### src/rtl/occupancy_pkg.sv
// Shared types and constants for the occupancy-grid datapath.
//
// Contents:
//   X_WIDTH / Y_WIDTH / ERR_WIDTH : grid index widths and Bresenham error width
//   grid_x_t, grid_y_t            : unsigned grid indices
//   err_t                         : signed Bresenham error / delta type
//   tracer_state_t                : ray tracer FSM states
//   mag_x / mag_y                 : |a-b| of two grid indices, widened to err_t
//
// ERR_WIDTH has to satisfy 2^(ERR_WIDTH-1) > 2*max(2^X_WIDTH-1, 2^Y_WIDTH-1).
// With that margin, 2*err cannot overflow the signed error type.
package occupancy_pkg;

  localparam int X_WIDTH   = 5;
  localparam int Y_WIDTH   = 4;
  localparam int ERR_WIDTH = 8;

  typedef logic [X_WIDTH-1:0]          grid_x_t;
  typedef logic [Y_WIDTH-1:0]          grid_y_t;
  typedef logic signed [ERR_WIDTH-1:0] err_t;

  typedef enum logic [1:0] {
    IDLE  = 2'd0,
    SETUP = 2'd1,
    EMIT  = 2'd2
  } tracer_state_t;

  // Unsigned distance between two x indices, zero-extended into err_t.
  function automatic err_t mag_x(grid_x_t a, grid_x_t b);
    grid_x_t d;
    d = (a >= b) ? (a - b) : (b - a);
    return err_t'({{(ERR_WIDTH-X_WIDTH){1'b0}}, d});
  endfunction

  // Unsigned distance between two y indices, zero-extended into err_t.
  function automatic err_t mag_y(grid_y_t a, grid_y_t b);
    grid_y_t d;
    d = (a >= b) ? (a - b) : (b - a);
    return err_t'({{(ERR_WIDTH-Y_WIDTH){1'b0}}, d});
  endfunction

endpackage

### src/rtl/ray_cell_tracer_if.sv
// Bundle of the ray request handshake and the cell output stream.
//
// Handshake semantics (both channels): a transfer happens on a rising clock
// edge where valid and ready are both high. The producer holds valid and its
// payload stable until that transfer; ready may toggle freely and is ignored
// while valid is low.
//
// Signals:
//   ray_valid / ray_ready                  : ray request channel
//   x_origin, y_origin, x_end, y_end       : ray payload (grid indices)
//   cell_valid / cell_ready                : cell stream channel
//   cell_x, cell_y, cell_is_free, cell_last: cell payload
//   state_dbg                              : tracer FSM state, observation only
//
// Modports:
//   slave  : the tracer (consumes rays, produces cells)
//   master : the environment (issues rays, consumes cells)
interface ray_cell_tracer_if;
  import occupancy_pkg::*;

  logic          ray_valid;
  logic          ray_ready;
  grid_x_t       x_origin;
  grid_y_t       y_origin;
  grid_x_t       x_end;
  grid_y_t       y_end;

  logic          cell_valid;
  logic          cell_ready;
  grid_x_t       cell_x;
  grid_y_t       cell_y;
  logic          cell_is_free;
  logic          cell_last;

  tracer_state_t state_dbg;

  modport slave (
    input  ray_valid, x_origin, y_origin, x_end, y_end, cell_ready,
    output ray_ready, cell_valid, cell_x, cell_y, cell_is_free, cell_last,
    output state_dbg
  );

  modport master (
    output ray_valid, x_origin, y_origin, x_end, y_end, cell_ready,
    input  ray_ready, cell_valid, cell_x, cell_y, cell_is_free, cell_last,
    input  state_dbg
  );

endinterface

### src/rtl/bresenham_step.sv
// One integer Bresenham step, purely combinational.
//
// Inputs:
//   x, y           : current cell
//   err            : current error term
//   dx             : |x_end - x_origin| (non-negative)
//   dy             : -|y_end - y_origin| (non-positive)
//   sx_neg, sy_neg : 1 = step towards lower index, 0 = towards higher index
// Outputs:
//   x_next, y_next, err_next : state after one step
//
// Both axis conditions are judged against e2 = 2*err taken before the step;
// the y update adds dx to the error already corrected by the x update, so a
// diagonal move applies both corrections.
module bresenham_step
  import occupancy_pkg::*;
(
  input  grid_x_t x,
  input  grid_y_t y,
  input  err_t    err,
  input  err_t    dx,
  input  err_t    dy,
  input  logic    sx_neg,
  input  logic    sy_neg,
  output grid_x_t x_next,
  output grid_y_t y_next,
  output err_t    err_next
);

  err_t e2;
  err_t err_mid;

  always_comb begin
    e2       = err <<< 1;
    err_mid  = err;
    x_next   = x;
    y_next   = y;

    if (e2 >= dy) begin
      err_mid = err + dy;
      x_next  = sx_neg ? (x - 1'b1) : (x + 1'b1);
    end

    err_next = err_mid;
    if (e2 <= dx) begin
      err_next = err_mid + dx;
      y_next   = sy_neg ? (y - 1'b1) : (y + 1'b1);
    end
  end

endmodule

### src/rtl/ray_cell_tracer.sv
// Ray cell tracer: accepts one laser ray (sensor cell -> hit cell) and walks
// it with integer Bresenham, emitting one grid cell per output handshake.
// Every traversed cell is reported free; the hit cell is reported occupied
// and flagged as the last cell of the ray.
//
// Ports:
//   clock : system clock, rising edge
//   reset : asynchronous, active-high; returns to IDLE and discards any ray
//   bus   : ray request channel in, cell stream channel out (slave modport)
//
// Flow: IDLE accepts and latches a ray, SETUP derives deltas, directions and
// the initial error, EMIT presents the current cell and advances one step per
// handshake until the hit cell has been consumed.
module ray_cell_tracer
  import occupancy_pkg::*;
(
  input  logic              clock,
  input  logic              reset,
  ray_cell_tracer_if.slave  bus
);

  tracer_state_t state_q;
  tracer_state_t state_d;

  grid_x_t cur_x;
  grid_y_t cur_y;
  grid_x_t end_x;
  grid_y_t end_y;
  err_t    dx_q;
  err_t    dy_q;
  err_t    err_q;
  logic    sx_neg_q;
  logic    sy_neg_q;

  grid_x_t step_x;
  grid_y_t step_y;
  err_t    step_err;

  logic at_end;
  logic cell_fire;

  assign at_end    = (cur_x == end_x) && (cur_y == end_y);
  assign cell_fire = (state_q == EMIT) && bus.cell_ready;

  bresenham_step u_step (
    .x        (cur_x),
    .y        (cur_y),
    .err      (err_q),
    .dx       (dx_q),
    .dy       (dy_q),
    .sx_neg   (sx_neg_q),
    .sy_neg   (sy_neg_q),
    .x_next   (step_x),
    .y_next   (step_y),
    .err_next (step_err)
  );

  // State register
  always_ff @(posedge clock or posedge reset) begin
    if (reset) begin
      state_q <= IDLE;
    end else begin
      state_q <= state_d;
    end
  end

  // Next-state logic
  always_comb begin
    state_d = state_q;
    case (state_q)
      IDLE:    if (bus.ray_valid) state_d = SETUP;
      SETUP:   state_d = EMIT;
      EMIT:    if (cell_fire && at_end) state_d = IDLE;
      default: state_d = IDLE;
    endcase
  end

  // Walk datapath. The origin is latched straight into the current cell in
  // IDLE, so SETUP only has to derive the deltas from it.
  always_ff @(posedge clock or posedge reset) begin
    if (reset) begin
      cur_x    <= '0;
      cur_y    <= '0;
      end_x    <= '0;
      end_y    <= '0;
      dx_q     <= '0;
      dy_q     <= '0;
      err_q    <= '0;
      sx_neg_q <= 1'b0;
      sy_neg_q <= 1'b0;
    end else begin
      case (state_q)
        IDLE: begin
          if (bus.ray_valid) begin
            cur_x <= bus.x_origin;
            cur_y <= bus.y_origin;
            end_x <= bus.x_end;
            end_y <= bus.y_end;
          end
        end
        SETUP: begin
          dx_q     <= mag_x(end_x, cur_x);
          dy_q     <= -mag_y(end_y, cur_y);
          err_q    <= mag_x(end_x, cur_x) - mag_y(end_y, cur_y);
          sx_neg_q <= (end_x < cur_x);
          sy_neg_q <= (end_y < cur_y);
        end
        EMIT: begin
          // A stalled output (cell_ready low) leaves everything untouched.
          if (cell_fire && !at_end) begin
            cur_x <= step_x;
            cur_y <= step_y;
            err_q <= step_err;
          end
        end
        default: ;
      endcase
    end
  end

  // ray_ready is gated with reset so it reads low throughout reset and rises
  // in the first cycle after release.
  assign bus.ray_ready    = (state_q == IDLE) && !reset;
  assign bus.cell_valid   = (state_q == EMIT);
  assign bus.cell_x       = cur_x;
  assign bus.cell_y       = cur_y;
  assign bus.cell_is_free = (state_q == EMIT) && !at_end;
  assign bus.cell_last    = (state_q == EMIT) && at_end;
  assign bus.state_dbg    = state_q;

endmodule

### src/flat_wrapper.sv
// flat-port wrapper written by rule: the top's interface ports become plain ports
module ray_cell_tracer_flat import occupancy_pkg::*;
  (clock, reset, bus_ray_valid, bus_x_origin, bus_y_origin, bus_x_end, bus_y_end, bus_cell_ready, bus_ray_ready, bus_cell_valid, bus_cell_x, bus_cell_y, bus_cell_is_free, bus_cell_last, bus_state_dbg);
  ray_cell_tracer_if bus_i ();
  input  logic clock;
  input  logic reset;
  input wire logic [$bits(bus_i.ray_valid)-1:0] bus_ray_valid;
  input wire logic [$bits(bus_i.x_origin)-1:0] bus_x_origin;
  input wire logic [$bits(bus_i.y_origin)-1:0] bus_y_origin;
  input wire logic [$bits(bus_i.x_end)-1:0] bus_x_end;
  input wire logic [$bits(bus_i.y_end)-1:0] bus_y_end;
  input wire logic [$bits(bus_i.cell_ready)-1:0] bus_cell_ready;
  output wire logic [$bits(bus_i.ray_ready)-1:0] bus_ray_ready;
  output wire logic [$bits(bus_i.cell_valid)-1:0] bus_cell_valid;
  output wire logic [$bits(bus_i.cell_x)-1:0] bus_cell_x;
  output wire logic [$bits(bus_i.cell_y)-1:0] bus_cell_y;
  output wire logic [$bits(bus_i.cell_is_free)-1:0] bus_cell_is_free;
  output wire logic [$bits(bus_i.cell_last)-1:0] bus_cell_last;
  output wire logic [$bits(bus_i.state_dbg)-1:0] bus_state_dbg;
  assign bus_i.ray_valid = bus_ray_valid;
  assign bus_i.x_origin = bus_x_origin;
  assign bus_i.y_origin = bus_y_origin;
  assign bus_i.x_end = bus_x_end;
  assign bus_i.y_end = bus_y_end;
  assign bus_i.cell_ready = bus_cell_ready;
  assign bus_ray_ready = bus_i.ray_ready;
  assign bus_cell_valid = bus_i.cell_valid;
  assign bus_cell_x = bus_i.cell_x;
  assign bus_cell_y = bus_i.cell_y;
  assign bus_cell_is_free = bus_i.cell_is_free;
  assign bus_cell_last = bus_i.cell_last;
  assign bus_state_dbg = bus_i.state_dbg;
  ray_cell_tracer u_core (.clock(clock), .reset(reset), .bus(bus_i));
endmodule
### config.mk
export PLATFORM = ihp-sg13g2
export DESIGN_NAME = ray_cell_tracer_flat
export DESIGN_NICKNAME = d
export VERILOG_FILES = /design/src/rtl/occupancy_pkg.sv /design/src/rtl/ray_cell_tracer_if.sv /design/src/rtl/bresenham_step.sv /design/src/rtl/ray_cell_tracer.sv /design/src/flat_wrapper.sv
export SDC_FILE = /design/constraint.sdc
export NUM_CORES = 1
export LEC_CHECK = 0
export BUFFER_PORTS_ARGS = -buffer_cell sg13g2_buf_2
export CAP_MARGIN = 20
export CORE_UTILIZATION = 66
export CTS_CLUSTER_DIAMETER = 100
export CTS_CLUSTER_SIZE = 8
export DETAILED_ROUTE_END_ITERATION = 16
export GPL_ROUTABILITY_DRIVEN = 0
export HOLD_SLACK_MARGIN = 0.03
export PLACE_DENSITY = 0.85
export SLEW_MARGIN = 20
export SYNTH_ARGS = -nofsm -noshare
export SYNTH_HDL_FRONTEND = slang
export SYNTH_SLANG_ARGS = --single-unit
### constraint.sdc
create_clock -name clock -period 4.3 [get_ports clock]
set_input_delay 0.215 -clock clock [delete_from_list [all_inputs] [get_ports clock]]
set_output_delay 0.215 -clock clock [all_outputs]
set_load 0.1 [all_outputs]
==> reports/metrics.csv, run 1 <==
stage,metric,value,unit
outcome,status,finished clean,
detailed_routing,final wirelength,13470,um
sta,Final Hold Vio Count,0,
hold_path,HP Start,bus_x_end[1],
logic_synthesis,"flops & latches, synth",39,
floorplan,site row count,26,
detailed_routing,Routed WL per cell,24.32,um
hold_path,Worst Hold Class,in2reg,
floorplan,Die Ht,137.1,um
flow_run,max-cap viol count,0,
detailed_routing,initial DRC count,402,
sta,max-fanout violation count,0,
sta,fmax,0.4354,GHz
cells_and_area,share of layout cells above drive strength 1,0.1029,
sta,RSZ-0062 raised after global routing,false,
clocking,Setup Buffers After CTS,0,
logic_synthesis,"Seq/Total Area, Yosys",0.2779,
clocking,Clock transition at path regs,50,ps
logic_synthesis,Syn Std Cell Area,6875,um^2
critical_path,worst reg-to-reg setup slack,2000,ps
clocking,post_cts resized,0,
global_routing,number of global-route vias before repair,3716,
sta,Setup-failing EPs final,0,
detailed_routing,residual DRC count,0,
floorplan,# Taps,0,
critical_path,RR Startpoint,u_core.err_q[0],
clocking,htree depth,3,
critical_path,critical path arrival,2390,ps
hold_path,Hold Crit Depth,2,
detailed_routing,Metal4 wire len,796,um
critical_path,Worst Reg-to-Reg Cells,11,
floorplan,Die X,137.1,um
sta,Tcrit/Tclk final,0.5341,
clocking,CTS buffer count,9,
global_routing,pin count of the biggest net entering global routing,9,
critical_path,Worst setup EP type,flip-flop,
global_routing,global-route wire length before repair,22490,um
global_routing,initial antenna violation count,0,
floorplan,total die area,18790,um^2
critical_path,critical path class,reg2reg,
detailed_routing,first-pass iteration count of the detailed router,4,
power_and_ir_drop,leakage,0.2188,uW
cells_and_area,final core occ,0.6997,
critical_path,critical-path cell with the highest stage delay,nand3_1,
detailed_routing,via count,3876,
clocking,CTS tree,built,
sta,Fin Clk Skew,10.03,ps
placement,Final HPWL DP,10570,um
floorplan,Initial Util,0.6874,
sta,Sum Neg Setup Slack,0,ps
clocking,Max clock buf depth,2,
logic_synthesis,Synth top area share,0.2779,
sta,hold_ws,175.5,ps
logic_synthesis,syn_nets,544,
sta,Slew @ Worst Pin,404.2,ps
power_and_ir_drop,total power,987.5,uW
global_routing,GRT Residual Overflow,0,
critical_path,CP max FO,7,
detailed_routing,DRT Metal2 WL,7196,um
detailed_routing,Metal3 routed WL,5428,um
clocking,total number of clock tree sinks,39,
power_and_ir_drop,largest vdd supply drop,2719,uV
floorplan,core area,10000,um^2
cells_and_area,final net count,577,
logic_synthesis,Synth Flop Type,dfrbpq_1,
critical_path,maximum single-stage delay on the critical path,320,ps
clocking,worst skew pair latency,230,ps
logic_synthesis,Yosys top cell by area,dfrbpq_1,
cells_and_area,"most common cell after layout, fill and taps aside",o21ai_1,
cells_and_area,antenna diode count,0,
logic_synthesis,cells after synthesis,522,
cells_and_area,most frequent cells in the layout,"49 x o21ai_1, 40 x nor2_1, 39 x dfrbpq_1",
logic_synthesis,syn avg cell area,13.17,um^2
logic_synthesis,YS warnings,1,
detailed_routing,Routed Antenna Nets,0,
cells_and_area,Layout area overhead,1.795,%
critical_path,Worst setup startpoint,u_core.err_q[0],
sta,Relative slew margins,0.8388,
critical_path,Required @ worst endpoint,4390,ps
placement,port bufs,36,
detailed_routing,vias per std cell,6.996,
critical_path,crit-path cells,"nand2b_1, a221oi_1, o21ai_1, nand3_1, nor3_1, xnor2_1, nand2_1, a21oi_2, mux2_1, xnor2_1, a221oi_1",
clocking,CTS Root Cell,buf_4,
power_and_ir_drop,Power Density,141.1,nW/um^2
sta,Pins Over Slew Limit,0,
logic_synthesis,post-synthesis cell type count,36,
floorplan,# IOs,37,
logic_synthesis,Area contributors post-synth,"dfrbpq_1 28%, o21ai_1 6.5%, a21oi_1 5.0%",
clocking,CTS Hold Bufs,0,
global_routing,GRT Util Overall,0.09942,
critical_path,CP startpoint kind,flip-flop,
cells_and_area,fillers,509,
sta,Final min period,2297,ps
flip-flops by register name, summed over array words and instances (netlist names):
register,flops
u_core.sx_neg_q,1
u_core.dx_q,5
u_core.bus.cell_x,5
u_core.err_q,7
u_core.bus.cell_y,4
u_core.end_x,5
u_core.sy_neg_q,1
u_core.end_y,4
u_core.bus.state_dbg,2
u_core.dy_q,5
stage by stage:
stage / setup slack [ps] / cells / cell area [um^2]
2_1_floorplan: 1576 / 522 / 6875
4_1_cts: 2058 / 554 / 6998
5_1_grt: 1825 / 554 / 6998
3_5_place_dp: 2082 / 544 / 6862
3_3_place_gp: 2168 / 544 / 6862
6_report: 2003 / 554 / 6998
synthesized netlist by cell type (all sizes together) (16+ instances only):
library cell,number
o21ai,49
buf,43
a21oi,40
nor2,40
dfrbpq,39
nand2,34
nand3,32
inv,29
nand2b,22
nor2b,20
a22oi,19
xnor2,19
and2,16
mux2,16
nor3,16
routing by layer:
layer / up-vias / share of wire / global-route usage
Metal5: - / 0.0039 / 0
Metal4: 4 / 0.059 / 0.0004897
Metal1: 1929 / - / -
Metal2: 1744 / 0.53 / 0.2745
Metal3: 199 / 0.40 / 0.1402
cell type report:
| class | count | area, um^2 | area share |
|---|---|---|---|
| inverters | 29 | 159.7 | 0.02282 |
| repair buffers | 65 | 537.1 | 0.07674 |
| multi-input cells | 411 | 4255 | 0.6080 |
| clock buffers | 9 | 130.6 | 0.01867 |
| flip-flops and latches | 39 | 1911 | 0.2730 |
| clock inverters | 1 | 5.443 | 0.0007778 |
worst max-delay path, delay by kind of cell (launching register included):
| family | cells | cell delay (ps) |
|---|---|---|
| simple gates | 4 | 740 |
| mux | 1 | 200 |
| xor+xnor | 2 | 280 |
| flops | 1 | 240 |
| compound gates | 4 | 710 |
power by group:
part	internal (uW)	switching, uW
clock	77.5	88.0
combinational	90.1	208
sequential	505	19.2
worst paths after layout:
kind                                              to
worst min register to register       u_core.sy_neg_q
worst min-delay path                 u_core.end_x[1]
min in group asynchronous       u_core.bus.cell_x[3]
max in group asynchronous       u_core.bus.cell_y[2]
worst max-delay path                 u_core.err_q[4]
worst max register to register       u_core.err_q[4]
cells by family after synthesis:
| family | after synthesis | synth area share |
|---|---|---|
| flops | 39 | 0.2779 |
| xor+xnor | 31 | 0.06546 |
| buf+inv | 72 | 0.1032 |
| simple gates | 226 | 0.3028 |
| compound gates | 138 | 0.2084 |
| mux | 16 | 0.04223 |
Note: power is estimated with default switching activity, not from simulation.
==> run 2: changes to the inputs <==
Settings changed: CORE_UTILIZATION 66 to 56, PLACE_DENSITY 0.85 to 0.76.
Clock period 4.3 ns to 2.1 ns, I/O delays scaled along.
==> run 2 against run 1 <==
First-iteration DRC count fell by 8.0%. Sequential share of layout area fell by 1.7 points. Combinational power rose by 110%. Critical path depth rose by 1. Worst hold slack got worse by 110 ps. Total power rose by 110%. Via count rose by 5.5%. Critical path type unchanged. Critical endpoint unchanged. Largest cell class unchanged. Largest power group unchanged.
==> reports/metrics.csv, run 2 (same netlist as run 1, synthesis figures left out) <==
stage,metric,value,unit,change
cells_and_area,Largest register FFs,7,,unchanged
sta,Relative slew margins,0.8616,,+0.02277
detailed_routing,first-pass iteration count of the detailed router,5,,+1
cells_and_area,"most common cell after layout, fill and taps aside",buf_1,,
sta,RSZ-0062 raised after global routing,true,,
detailed_routing,vias per std cell,6.694,,-4.3%
cells_and_area,Layout area overhead,10.11,%,
hold_path,Worst Hold Class,in2reg,,
floorplan,Initial Util,0.5884,,-0.09906
critical_path,Worst Reg-to-Reg Cells,12,,+1
detailed_routing,DRT Metal2 WL,7770,um,+8.0%
cells_and_area,area of the multi-input gates,4362,um^2,+2.5%
critical_path,CP max FO,5,,-2
critical_path,crit-path cells,"or4_1, a21oi_1, o21ai_1, buf_1, nand4_1, and4_2, a21oi_1, o21ai_1, a21oi_2, mux2_1, xnor2_1, a221oi_1",,
floorplan,# IOs,37,,unchanged
critical_path,Worst setup EP type,flip-flop,,
critical_path,reg-to-reg endpoint,u_core.err_q[4],,
floorplan,Die Ht,145.8,um,+6.4%
critical_path,critical path class,reg2reg,,
global_routing,initial antenna violation count,0,,unchanged
sta,Sum Neg Setup Slack,0,ps,unchanged
critical_path,maximum single-stage delay on the critical path,240,ps,-80 ps
flow_run,max-cap viol count,0,,unchanged
placement,port bufs,36,,unchanged
detailed_routing,Routed WL per cell,24.36,um,+0.15%
global_routing,pin count of the biggest net entering global routing,9,,unchanged
power_and_ir_drop,total power,2104,uW,+110%
global_routing,number of global-route vias before repair,3696,,-0.54%
hold_path,WHS Endpoint,u_core.end_x[2],,
cells_and_area,area taken by flip-flops and latches,1940,um^2,+1.5%
sta,Fin Clk Skew,9.985,ps,-0.04399 ps
cells_and_area,"Most flops, register",u_core.err_q,,
power_and_ir_drop,largest vdd supply drop,3156,uV,+16%
global_routing,GRT Util Overall,0.08911,,-0.01031
detailed_routing,initial DRC count,370,,-8.0%
clocking,worst skew pair latency,230,ps,about the same
floorplan,core area,11680,um^2,+17%
clocking,Clock transition at path regs,50,ps,about the same
global_routing,GRT Residual Overflow,0,,unchanged
sta,Final Hold Vio Count,0,,unchanged
clocking,total number of clock tree sinks,39,,unchanged
critical_path,Required @ worst endpoint,2190,ps,-2200 ps
clocking,CTS buffer count,9,,unchanged
critical_path,critical-path cell with the highest stage delay,or4_1,,
critical_path,worst reg-to-reg setup slack,50,ps,-1950 ps
hold_path,HP Start,bus_x_end[2],,
sta,Setup-failing EPs final,0,,unchanged
sta,Pins Over Slew Limit,0,,unchanged
cells_and_area,most frequent cells in the layout,"78 x buf_1, 49 x o21ai_1, 43 x buf_2",,
placement,Final HPWL DP,11010,um,+4.2%
cells_and_area,post-route cell area,7570,um^2,+8.2%
critical_path,CP startpoint kind,flip-flop,,
floorplan,site row count,28,,+7.7%
detailed_routing,final wirelength,14880,um,+10%
cells_and_area,fillers,652,,+28%
cells_and_area,antenna diode count,0,,unchanged
floorplan,total die area,21260,um^2,+13%
detailed_routing,via count,4090,,+5.5%
cells_and_area,final net count,628,,+8.8%
global_routing,global-route wire length before repair,22250,um,-1.1%
detailed_routing,Routed Antenna Nets,0,,unchanged
floorplan,Die X,145.8,um,+6.4%
clocking,CTS Root Cell,buf_4,,
sta,Slew @ Worst Pin,347.1,ps,-57.10 ps
detailed_routing,residual DRC count,0,,unchanged
detailed_routing,Metal3 routed WL,6109,um,+13%
power_and_ir_drop,leakage,0.2890,uW,+32%
sta,Tcrit/Tclk final,0.9747,,+0.4406
power_and_ir_drop,Power Density,277.9,nW/um^2,+97%
placement,Post-DP Area,7004,um^2,+2.1%
clocking,CTS tree,built,,
critical_path,RR Startpoint,u_core.err_q[3],,
hold_path,Hold Crit Depth,2,,unchanged
clocking,Max clock buf depth,2,,unchanged
clocking,htree depth,3,,unchanged
sta,max-fanout violation count,0,,unchanged
sta,Final min period,2047,ps,-249.9 ps
detailed_routing,Metal4 wire len,977,um,+23%
outcome,status,finished clean,,
critical_path,critical path arrival,2140,ps,-250 ps
floorplan,# Taps,0,,unchanged
sta,fmax,0.4886,GHz,+12%
cells_and_area,share of layout cells above drive strength 1,0.1637,,+0.06078
run 2: cell types whose count changed in the layout (fill, tap and decap cells not counted), moves of 2 or more:
cell,change
nor3_2,+2
nor2b_2,+3
nor4_2,+3
nand2b_2,+2
nor2b_1,-3
dfrbpq_1,-16
nand2b_1,-2
nor3_1,-2
a21oi_1,-5
nor4_1,-3
dfrbpq_2,+16
a21oi_2,+5
buf_2,+7
buf_1,+49
run 2: through the flow:
step                worst slack [ps]  hold WS, ps  instances  utilization
floorplan                      16.56        235.5        522            -
global placement               93.14        297.4        560       0.5994
detailed placement             41.86        300.1        560       0.5994
CTS                            34.95        53.61        576       0.6148
global route                  -93.50        33.26        611       0.6478
finish                         53.14        65.90        611       0.6478
run 2: how the worst max path moves through the flow:
stage,end,slack [ps],startpoint
final,u_core.err_q[4],50,u_core.err_q[3]
after global routing,u_core.err_q[6],-90,u_core.dy_q[0]
after CTS,u_core.err_q[5],30,u_core.dy_q[1]
after detailed placement,u_core.err_q[4],40,u_core.err_q[0]
after global placement,u_core.err_q[4],90,u_core.end_y[0]
after floorplan,u_core.bus.cell_x[0],20,u_core.bus.cell_x[0]
run 2: area by class of cell:
cell class / count / share of cell area
Timing Repair Buffer: 116 / 0.1227
Inverter: 29 / 0.02109
Multi-Input combinational cell: 411 / 0.5762
Clock inverter: 1 / 0.0007191
Clock buffer: 15 / 0.02301
Sequential cell: 39 / 0.2562
run 2: repair_timing:
action | in CTS | in global routing
endpoints found under the hold margin | 0 | 1
resized for setup | 0 | 28
hold buffers | 0 | 1
setup buffers | 0 | 34
endpoints found under the setup margin | 0 | 5
run 2: report_power, final:
part           internal (uW)  switching (uW)
clock                    191             190
sequential              1040            42.9
combinational            204             433
total                   1440             666
run 2: per-layer routing:
metal   vias up  part of all wire  track usage
Metal1     2037                 -            -
Metal2     1861              0.52       0.2255
Metal3      187              0.41       0.1390
Metal4        5             0.066     0.002597
Metal5        -            0.0017            0
run 2: critical path, delay by kind of cell (launching register included):
kind                   cells  cell delay (ps)
XOR/XNOR                   1              110
AO/OA/AOI/OAI              6              770
buffers and inverters      1              100
flip-flops                 1              220
multiplexers               1              170
AND/OR/NAND/NOR            3              530
==> run 3: changes to the inputs <==
Settings changed: CAP_MARGIN 20 to not set, CORE_UTILIZATION 56 to 66, PLACE_DENSITY 0.76 to 0.85.
Clock period 2.1 ns to 2.6 ns, I/O delays scaled along.
==> run 3 against run 2 <==
Register-to-register slack gained 250 ps. Final cell count down 8.8%. Final area down 7.2%. Clock skew down 0.77 ps. First-iteration DRC count decreased by 10%. Sequential share of layout area increased by 1.6 points. Highest routed layer unchanged.
==> reports/metrics.csv, run 3 (same netlist as run 1, synthesis figures left out) <==
stage,metric,value,unit,change
global_routing,initial antenna violation count,0,,unchanged
detailed_routing,first-pass iteration count of the detailed router,5,,unchanged
sta,max-fanout violation count,0,,unchanged
floorplan,# Taps,0,,unchanged
critical_path,Worst setup EP type,flip-flop,,
critical_path,CP max FO,8,,+3
detailed_routing,via count,3964,,-3.1%
cells_and_area,"most common cell after layout, fill and taps aside",o21ai_1,,
power_and_ir_drop,Power Density,231.8,nW/um^2,-17%
critical_path,Worst setup startpoint,u_core.dy_q[1],,
cells_and_area,share of layout cells above drive strength 1,0.1077,,-0.05595
clocking,worst skew pair latency,230,ps,about the same
sta,Pins Over Slew Limit,0,,unchanged
global_routing,pin count of the biggest net entering global routing,9,,unchanged
clocking,post_cts resized,0,,unchanged
flow_run,max-cap viol count,0,,unchanged
hold_path,HP Start,bus_x_end[4],,
clocking,CTS Hold Bufs,0,,unchanged
clocking,total number of clock tree sinks,39,,unchanged
critical_path,critical-path cell with the highest stage delay,a221oi_1,,
power_and_ir_drop,largest vdd supply drop,2360,uV,-25%
critical_path,Worst Path Buf+Inv,1,,unchanged
power_and_ir_drop,sequential share of power,0.534,,+0.018
placement,port bufs,36,,unchanged
critical_path,CP top delay family,compound AO/OA/AOI/OAI gates,,
sta,Final Hold Vio Count,0,,unchanged
power_and_ir_drop,clock share of power,0.166,,-0.015
detailed_routing,final wirelength,13690,um,-8.0%
detailed_routing,initial DRC count,332,,-10%
floorplan,total die area,18790,um^2,-12%
placement,DP Cell Count,545,,-2.7%
placement,Final HPWL DP,10850,um,-1.4%
power_and_ir_drop,leakage,0.2190,uW,-24%
sta,Final min period,2301,ps,+254.3 ps
critical_path,CP startpoint kind,flip-flop,,
sta,Tcrit/Tclk final,0.8851,,-0.08963
clocking,CTS Root Cell,buf_4,,
critical_path,crit-path cells,"buf_2, nand2b_1, a221oi_1, o21ai_1, nand3_1, and4_1, a21oi_1, o21ai_1, a21oi_2, mux2_1, xnor2_1, a221oi_1",,
floorplan,Die Ht,137.1,um,-6.0%
cells_and_area,final net count,580,,-7.6%
cells_and_area,antenna diode count,0,,unchanged
power_and_ir_drop,Logic pwr share,0.300,,-0.003
clocking,CTS tree,built,,
clocking,Max clock buf depth,2,,unchanged
clocking,htree depth,3,,unchanged
critical_path,critical path arrival,2390,ps,+250 ps
sta,Slew @ Worst Pin,396.1,ps,+48.92 ps
global_routing,number of global-route vias before repair,3696,,unchanged
cells_and_area,most frequent cells in the layout,"49 x o21ai_1, 39 x nor2_1, 39 x dfrbpq_1",,
power_and_ir_drop,P_int,1110,uW,-23%
detailed_routing,residual DRC count,0,,unchanged
detailed_routing,Routed Antenna Nets,0,,unchanged
sta,Sum Neg Setup Slack,0,ps,unchanged
critical_path,Required @ worst endpoint,2680,ps,+490 ps
sta,Setup-failing EPs final,0,,unchanged
floorplan,site row count,26,,-7.1%
global_routing,global-route wire length before repair,22340,um,+0.42%
floorplan,Die X,137.1,um,-6.0%
clocking,Clock transition at path regs,40,ps,about the same
outcome,status,finished clean,,
critical_path,critical path class,reg2reg,,
detailed_routing,vias per std cell,7.117,,+6.3%
floorplan,core area,10000,um^2,-14%
global_routing,GRT Residual Overflow,0,,unchanged
sta,fmax,0.4346,GHz,-11%
cells_and_area,Final Non-Filler Cells,557,,-8.8%
power_and_ir_drop,Psw,518.3,uW,-22%
sta,Fin Clk Skew,9.217,ps,-0.7678 ps
power_and_ir_drop,total power,1629,uW,-23%
clocking,Setup Buffers After CTS,0,,unchanged
detailed_routing,Routed WL per cell,24.59,um,+0.94%
clocking,CTS buffer count,9,,unchanged
global_routing,GRT Util Overall,0.09974,,+0.01063
cells_and_area,"Most flops, register",u_core.err_q,,
critical_path,maximum single-stage delay on the critical path,260,ps,+20 ps
sta,Relative slew margins,0.8420,,-0.01951
cells_and_area,Largest register FFs,7,,unchanged
cells_and_area,Layout area overhead,2.217,%,
floorplan,Initial Util,0.6874,,+0.09906
floorplan,# IOs,37,,unchanged
critical_path,RR Startpoint,u_core.dy_q[1],,
power_and_ir_drop,sw frac,0.3182,,+0.001683
sta,RSZ-0062 raised after global routing,false,,
hold_path,Worst Hold Class,in2reg,,
run 3: metal layers:
layer / share of wire / global-route usage / wire [um]
Metal2: 0.53 / 0.2760 / 7280
Metal3: 0.40 / 0.1400 / 5511
Metal4: 0.065 / 0.0007346 / 891
Metal5: 0.00080 / 0 / 11
run 3: layout make-up:
type                    count  area (um^2)
multi-input cells         411         4258
fillers                   501         2974
flip-flops and latches     39         1911
repair buffers             68        562.5
inverters                  29        159.7
clock buffers               9        130.6
clock inverters             1        5.443
run 3: path summary, 6_finish.rpt:
path	endpoint	slack, ps	depth (start not counted)
max	u_core.err_q[4]	300	12
min	u_core.end_x[4]	90	2
max reg2reg	u_core.err_q[4]	300	12
min reg2reg	u_core.sy_neg_q	330	2
max in group asynchronous	u_core.end_y[2]	1890	4
min in group asynchronous	u_core.bus.cell_x[2]	190	2
run 3: metrics by stage:
stage	setup WS (ps)	hold slack [ps]	util	instance area [um^2]
after detailed placement	263.4	312.4	0.6874	6875
after global placement	444.3	309.1	0.6874	6875
after CTS	215.2	82.53	0.7010	7011
final	298.8	90.94	0.7026	7027
after global routing	130.8	73.67	0.7026	7027
after floorplan	270.6	260.3	-	6878
run 3: power groups by stage:
stage | Combinational, uW | Sequential [uW] | Clock [uW]
after detailed placement | 481 | 878 | 0
after CTS | 483 | 869 | 274
after global placement | 466 | 878 | 0
final | 489 | 870 | 270
after global routing | 528 | 872 | 297
after floorplan | 302 | 962 | 0
